### src/rtl/fb_pkg.sv
// Shared framebuffer geometry and fill-engine state type.
//   FB_WIDTH x FB_HEIGHT RGB 8:8:8 framebuffer, FB_WORDS valid words.
//   fill_state_t : fill engine FSM states.
package fb_pkg;

  localparam int unsigned FB_WIDTH  = 280;
  localparam int unsigned FB_HEIGHT = 192;
  localparam int unsigned FB_WORDS  = FB_WIDTH * FB_HEIGHT;
  localparam int unsigned FB_DATA_W = 24;
  localparam int unsigned FB_ADDR_W = 16;

  typedef enum logic [1:0] {IDLE, FILL, DONE} fill_state_t;

endpackage

### src/rtl/fb_rr_arbiter.sv
// Purely combinational round-robin arbiter.
//   req_i   : per-slot request vector
//   ptr_i   : last winning slot; search starts at ptr_i+1 (mod N)
//   gnt_o   : one-hot grant (or zero)
//   idx_o   : index of the granted slot
//   valid_o : a grant was issued
module fb_rr_arbiter #(
  parameter int unsigned N    = 3,
  parameter int unsigned IdxW = (N > 1) ? $clog2(N) : 1
) (
  input  logic [N-1:0]    req_i,
  input  logic [IdxW-1:0] ptr_i,
  output logic [N-1:0]    gnt_o,
  output logic [IdxW-1:0] idx_o,
  output logic            valid_o
);

  always_comb begin
    logic [31:0]     slot;
    logic [IdxW-1:0] slot_idx;
    gnt_o   = '0;
    idx_o   = '0;
    valid_o = 1'b0;
    for (int unsigned k = 1; k <= N; k++) begin
      slot = 32'(ptr_i) + k;
      if (slot >= N) slot = slot - N;
      slot_idx = IdxW'(slot);
      if (!valid_o && req_i[slot_idx]) begin
        gnt_o[slot_idx] = 1'b1;
        idx_o           = slot_idx;
        valid_o         = 1'b1;
      end
    end
  end

endmodule

### src/rtl/fb_write_arbiter.sv
// Framebuffer RAM write-port owner: round-robin between NUM_REQ external
// pixel writers and a built-in fill engine, one registered write per cycle.
//   CLOCK_50 / reset          : clock, async active-low reset
//   req_valid/ready/adr/data  : external writers (flattened vectors)
//   fill_start/abort/base/count/color, fill_busy/done : fill engine
//   fb_d / fb_adr_w / fb_we   : RAM write port (registered)
//   oob_err / oob_clr         : sticky out-of-bounds flag
// Optional feature macro: FB_WR_BOUNDS_CHECK_EN (drop writes at addr >= FB_WORDS).
module fb_write_arbiter
  import fb_pkg::*;
#(
  parameter int unsigned NUM_REQ  = 2,
  parameter int unsigned DATA_W   = fb_pkg::FB_DATA_W,
  parameter int unsigned ADDR_W   = fb_pkg::FB_ADDR_W,
  parameter int unsigned FB_WORDS = fb_pkg::FB_WORDS
) (
  input  logic                      CLOCK_50,
  input  logic                      reset,
  input  logic [NUM_REQ-1:0]        req_valid,
  output logic [NUM_REQ-1:0]        req_ready,
  input  logic [NUM_REQ*ADDR_W-1:0] req_adr,
  input  logic [NUM_REQ*DATA_W-1:0] req_data,
  input  logic                      fill_start,
  input  logic                      fill_abort,
  input  logic [ADDR_W-1:0]         fill_base,
  input  logic [ADDR_W:0]           fill_count,
  input  logic [DATA_W-1:0]         fill_color,
  output logic                      fill_busy,
  output logic                      fill_done,
  output logic [DATA_W-1:0]         fb_d,
  output logic [ADDR_W-1:0]         fb_adr_w,
  output logic                      fb_we,
  output logic                      oob_err,
  input  logic                      oob_clr
);

  localparam int unsigned NumSlots = NUM_REQ + 1;
  localparam int unsigned IdxW     = $clog2(NumSlots);
  localparam int unsigned FillSlot = NUM_REQ;

  fill_state_t         state_q, state_d;
  logic [ADDR_W-1:0]   base_q, base_d;
  logic [ADDR_W:0]     count_q, count_d, idx_q, idx_d;
  logic [DATA_W-1:0]   color_q, color_d;
  logic [IdxW-1:0]     ptr_q, ptr_d;
  logic                we_q, we_d, busy_q, busy_d, done_q, done_d, oob_q, oob_d;
  logic [ADDR_W-1:0]   adr_q, adr_d;
  logic [DATA_W-1:0]   dat_q, dat_d;

  logic [NumSlots-1:0] slot_req, gnt;
  logic [IdxW-1:0]     gnt_idx;
  logic                gnt_valid, fill_gnt, oob_hit;
  logic [ADDR_W-1:0]   sel_adr;
  logic [DATA_W-1:0]   sel_d;

  assign slot_req = {state_q == FILL, req_valid};

  fb_rr_arbiter #(
    .N    (NumSlots),
    .IdxW (IdxW)
  ) u_arb (
    .req_i   (slot_req),
    .ptr_i   (ptr_q),
    .gnt_o   (gnt),
    .idx_o   (gnt_idx),
    .valid_o (gnt_valid)
  );

  assign req_ready = gnt[NUM_REQ-1:0];
  assign fill_gnt  = gnt[FillSlot];

  // Write source mux; fill address wraps modulo 2^ADDR_W by truncation.
  always_comb begin
    sel_adr = base_q + idx_q[ADDR_W-1:0];
    sel_d   = color_q;
    for (int unsigned i = 0; i < NUM_REQ; i++) begin
      if (gnt[i]) begin
        sel_adr = req_adr[i*ADDR_W +: ADDR_W];
        sel_d   = req_data[i*DATA_W +: DATA_W];
      end
    end
  end

  assign oob_hit = gnt_valid && (32'(sel_adr) >= FB_WORDS);

  // Fill engine next state
  always_comb begin
    state_d = state_q;
    base_d  = base_q;
    count_d = count_q;
    color_d = color_q;
    idx_d   = idx_q;
    unique case (state_q)
      IDLE: begin
        if (fill_start) begin
          base_d  = fill_base;
          count_d = fill_count;
          color_d = fill_color;
          idx_d   = '0;
          state_d = (fill_count == '0) ? DONE : FILL;
        end
      end
      FILL: begin
        // A grant in the abort cycle is already committed to the output regs.
        if (fill_abort) begin
          state_d = IDLE;
        end else if (fill_gnt) begin
          if (idx_q == count_q - (ADDR_W+1)'(1)) state_d = DONE;
          else                                   idx_d   = idx_q + (ADDR_W+1)'(1);
        end
      end
      DONE:    state_d = IDLE;
      default: state_d = IDLE;
    endcase
  end

  always_comb begin
    ptr_d  = gnt_valid ? gnt_idx : ptr_q;
    adr_d  = gnt_valid ? sel_adr : adr_q;
    dat_d  = gnt_valid ? sel_d : dat_q;
    busy_d = (state_d == FILL);
    done_d = (state_q == DONE);
`ifdef FB_WR_BOUNDS_CHECK_EN
    // Out-of-range writes are consumed but never reach the RAM.
    we_d  = gnt_valid && !oob_hit;
    oob_d = oob_hit ? 1'b1 : (oob_clr ? 1'b0 : oob_q);
`else
    we_d  = gnt_valid;
    oob_d = 1'b0;
`endif
  end

`ifndef FB_WR_BOUNDS_CHECK_EN
  logic unused_oob;
  assign unused_oob = oob_hit ^ oob_clr;
`endif

  always_ff @(posedge CLOCK_50 or negedge reset) begin
    if (!reset) begin
      state_q <= IDLE;
      base_q  <= '0;
      count_q <= '0;
      color_q <= '0;
      idx_q   <= '0;
      ptr_q   <= IdxW'(NUM_REQ);
      we_q    <= 1'b0;
      adr_q   <= '0;
      dat_q   <= '0;
      busy_q  <= 1'b0;
      done_q  <= 1'b0;
      oob_q   <= 1'b0;
    end else begin
      state_q <= state_d;
      base_q  <= base_d;
      count_q <= count_d;
      color_q <= color_d;
      idx_q   <= idx_d;
      ptr_q   <= ptr_d;
      we_q    <= we_d;
      adr_q   <= adr_d;
      dat_q   <= dat_d;
      busy_q  <= busy_d;
      done_q  <= done_d;
      oob_q   <= oob_d;
    end
  end

  assign fb_we     = we_q;
  assign fb_adr_w  = adr_q;
  assign fb_d      = dat_q;
  assign fill_busy = busy_q;
  assign fill_done = done_q;
  assign oob_err   = oob_q;

endmodule

### config.mk
export PLATFORM = ihp-sg13g2
export DESIGN_NAME = fb_write_arbiter
export DESIGN_NICKNAME = d
export VERILOG_FILES = /design/src/rtl/fb_pkg.sv /design/src/rtl/fb_rr_arbiter.sv /design/src/rtl/fb_write_arbiter.sv
export SDC_FILE = /design/constraint.sdc
export NUM_CORES = 1
export LEC_CHECK = 0
export BUFFER_PORTS_ARGS = -buffer_cell sg13g2_buf_2
export CORE_AREA = 35 35 216 219
export CTS_BUF_LIST = sg13g2_buf_4 sg13g2_buf_8
export CTS_CLUSTER_DIAMETER = 120
export DETAILED_ROUTE_END_ITERATION = 8
export DIE_AREA = 0 0 251 254
export HOLD_SLACK_MARGIN = 0.08
export PLACE_DENSITY = 0.62
export SLEW_MARGIN = 30
export SYNTH_ARGS = -nofsm -noshare
export SYNTH_HDL_FRONTEND = slang
export SYNTH_HIERARCHICAL = 1
export SYNTH_SLANG_ARGS = --single-unit
### constraint.sdc
create_clock -name CLOCK_50 -period 5.2 [get_ports CLOCK_50]
set_input_delay 0.52 -clock CLOCK_50 [delete_from_list [all_inputs] [get_ports CLOCK_50]]
set_output_delay 0.52 -clock CLOCK_50 [all_outputs]
set_load 0.005 [all_outputs]
==> metrics <==
Overflow after GRT=0; Layout area overhead=22.6%; TritonCTS clock tree=built; share of cells above drive strength 1=23.2%; failing checks=fanout limit; CP endpoint kind=flip-flop; CP Launch Point=count_q[1]; CP Data Arrival Time=2.30 ns; Crit path max-delay family=simple AND/OR/NAND/NOR gates; Critical Setup Path Class=reg2reg; initial antenna violation count=0; NumNets Final=1179; n_taps=0; Syn Nets=933; hold_sp=fb_adr_w[3]; Max Cap Viol=0; starting density of the core=40.2%; Clock Latency Late Sink=0.30 ns; Worst Skew=0.00452 ns; largest net degree at the start of global routing=17; hold_buf cts=0; placement-stage cell area=14700 µm²; Mean Syn Cell Area=16.4 µm²; leakage=1110 nW; reg2reg end=idx_q[7]; Final Setup Violations=0; status=finished, violations left; total wire length=31.3 mm; synth top area cells=dfrbpq_1 (45%), mux2_1 (13%), o21ai_1 (5.5%), xnor2_1 (4.6%), a21oi_1 (4.1%); PD cells=203 nW/µm²; RR Startpoint=count_q[1]; Yosys top cell by area=dfrbpq_1; Gate power share=18.2%; sequential power share=50.1%; CTS Buf Count=49; internal power=0.00251 W; Die ar.=63800 µm²; H-tree depth reported by CTS=5; core area=32100 µm²; ANT nets after route=0; worst-path maximum fanout=8; minimum clock period=2.13 ns; worst slew pin tran=0.323 ns; Worst VDD drop=0.00297 V; crit-path cells=nor3_2 > nand4_1 > nor3_2 > a221oi_1 > nor3_2 > or4_1 > nand2b_1 > buf_1 > nor3_1 > xnor2_1 > nor2_1; diode count=0; synthesized instance count=789; worst reg-to-reg setup slack=3.07 ns; Worst Hold Path Cells=2; Setup TNS=0 ns; Top Ports=190; Clk pwr share=31.7%; Metal4 wire len=463 µm; RSZ-0062 raised after global routing=no; Total GRT Usage=6.29%; relative slew slack=87.1%; fin crit share=40.9%; WP data required=5.38 ns; Die Y=254 µm; top-area cell type share of the netlist area=45.4%; drt first pass iters=4; Crit path largest cell delay=0.33 ns; Synth cell types=32; Worst path slowest cell=nand4_1; Port Buffers=187; DR WL Metal3=15.9 mm; net switching power=0.000707 W; Critical path buffers and inverters=1; sequential area share after synthesis=45.4%; synthesized flop and latch total=120; mapped cell area=12900 µm²; Max Freq=0.470 GHz; Design Area, Final=15900 µm²; DRC=0; vias=6108; vias per std cell=5.87; CP startpoint kind=flip-flop; worst min-delay path class=reg2reg; Routability Congestion=0.594; synth warn=4; WL/cell=30.0 µm; Slew Limit Fails=0; die outline width=251 µm; CTS sink cnt=120; switch share=21.9%; Fin. Hold Viols=0; CP dominant cell by count=nor3_2; cts repair resizes=0; number of global-route vias before repair=6286; CTS Buffer Depth=3; Post-CTS Setup Bufs=0; Std-Cell Rows=47; max-fanout violation count=1; Hold Path Sink=fb_adr_w[3]; r2r worst-path depth=11; first-pass GRT wire length=44.9 mm; Clock transition at path regs=0.02 ns; DRT iter0 DRCs=262; detailed placer's ending HPWL=25.5 mm; CTS root buf=buf_8; DRT Metal2 WL=14.9 mm
==> state kept, by name (all words and copies together), names as in the netlist <==
register   flops
color_q       24
fb_d          24
count_q       17
idx_q         17
base_q        16
fb_adr_w      16
ptr_q          2
fb_we          1
fill_busy      1
fill_done      1
state_q        1
==> metrics by stage <==
step                      utilization [%]  power, W  hold WS (ns)  setup WS (ns)  std cells
final                                49.3   0.00322         0.296           3.07       1041
after global routing                 49.3   0.00337         0.316           2.80       1041
after CTS                            49.3   0.00325         0.304           3.07       1041
after detailed placement             45.6   0.00221         0.297           2.99        984
after global placement               45.6   0.00221         0.285           3.00        984
after floorplan                         -   0.00196         0.257           3.48        789
==> logic make-up (layout without fill, tap and decap cells) <==
group / count (synthesis) / count (layout) / share of synthesized area [%]
other: 1 / 1 / 0.0561
muxes: 94 / 94 / 13.2
AOI/OAI and AO/OA: 155 / 155 / 11.4
buffers and inverters: 90 / 342 / 5.02
DFF: 120 / 120 / 45.4
and+or+nand+nor: 272 / 272 / 18.5
xor gates and xnor gates: 57 / 57 / 6.40
==> power groups by stage <==
stage | registers (W) | clock network [W] | logic, W
6_report | 0.00161 | 0.00102 | 0.000587
3_3_place_gp | 0.00162 | 0 | 0.000586
4_1_cts | 0.00162 | 0.00103 | 0.000594
5_1_grt | 0.00164 | 0.00108 | 0.000651
2_1_floorplan | 0.00158 | 0 | 0.000378
3_5_place_dp | 0.00162 | 0 | 0.000590
==> per-layer routing <==
layer	part of all wire (%)	GRT usage, %
Metal5	0	0
Metal3	51	11.6
Metal2	48	13.7
Metal4	1.5	0
==> placed cells by master (no fill, tap or decap), types with 7 or more instances in the layout <==
cell type | Yosys | final
nor2_1 | 60 | 60
a21oi_1 | 59 | 59
nand4_1 | 8 | 8
dfrbpq_1 | 120 | 120
mux2_1 | 94 | 94
buf_1 | 60 | 76
nand2_1 | 65 | 65
buf_2 | 4 | 187
nand3_1 | 24 | 24
nand2b_1 | 15 | 15
buf_8 | 0 | 49
nor2b_1 | 11 | 11
xor2_1 | 16 | 16
and2_1 | 33 | 33
xnor2_1 | 41 | 41
nor3_1 | 19 | 19
o21ai_1 | 78 | 78
nor4_1 | 7 | 7
inv_1 | 22 | 30
==> cells in the mapped netlist <==
| library cell | n |
|---|---|
| dfrbpq_1 | 120 |
| mux2_1 | 94 |
| o21ai_1 | 78 |
| nand2_1 | 65 |
| buf_1 | 60 |
| nor2_1 | 60 |
| a21oi_1 | 59 |
| xnor2_1 | 41 |
| and2_1 | 33 |
| nand3_1 | 24 |
| inv_1 | 22 |
| nor3_1 | 19 |
| xor2_1 | 16 |
| nand2b_1 | 15 |
| nor2b_1 | 11 |
| nand4_1 | 8 |
| nor4_1 | 7 |
| a21o_1 | 6 |
| a221oi_1 | 6 |
| and3_1 | 6 |
| or3_1 | 6 |
| a22oi_1 | 5 |
| nand3b_1 | 5 |
| or2_1 | 5 |
| buf_2 | 4 |
| buf_4 | 4 |
| nor3_2 | 3 |
| and4_1 | 2 |
| nor4_2 | 2 |
| a21oi_2 | 1 |
| or4_1 | 1 |
| tielo | 1 |
==> worst min-delay path, stage by stage, from the launching register on <==
cell      delay (ns)
dfrbpq_1        0.17
nor2_1          0.06
a21oi_1         0.03
==> worst max-delay path by stage <==
| stage | endpoint | slack (ns) | cells past startpoint |
|---|---|---|---|
| 2_1_floorplan | idx_q[11] | 3.48 | 11 |
| 3_3_place_gp | fb_adr_w[1] | 3.00 | 10 |
| 3_5_place_dp | fb_adr_w[1] | 2.99 | 10 |
| 5_1_grt | idx_q[16] | 2.80 | 10 |
| 4_1_cts | idx_q[7] | 3.07 | 11 |
| 6_report | idx_q[7] | 3.07 | 11 |
==> area by class of cell <==
cell class | count | area, µm²
Fill cell | 1905 | 16300
Multi-Input combinational cell | 578 | 6400
Sequential cell | 120 | 5880
Timing Repair Buffer | 263 | 2250
Clock buffer | 49 | 1160
Inverter | 22 | 120
Clock inverter | 8 | 43.5
Tie cell | 1 | 7.26
No activity file was read; power rests on OpenSTA's default activity.
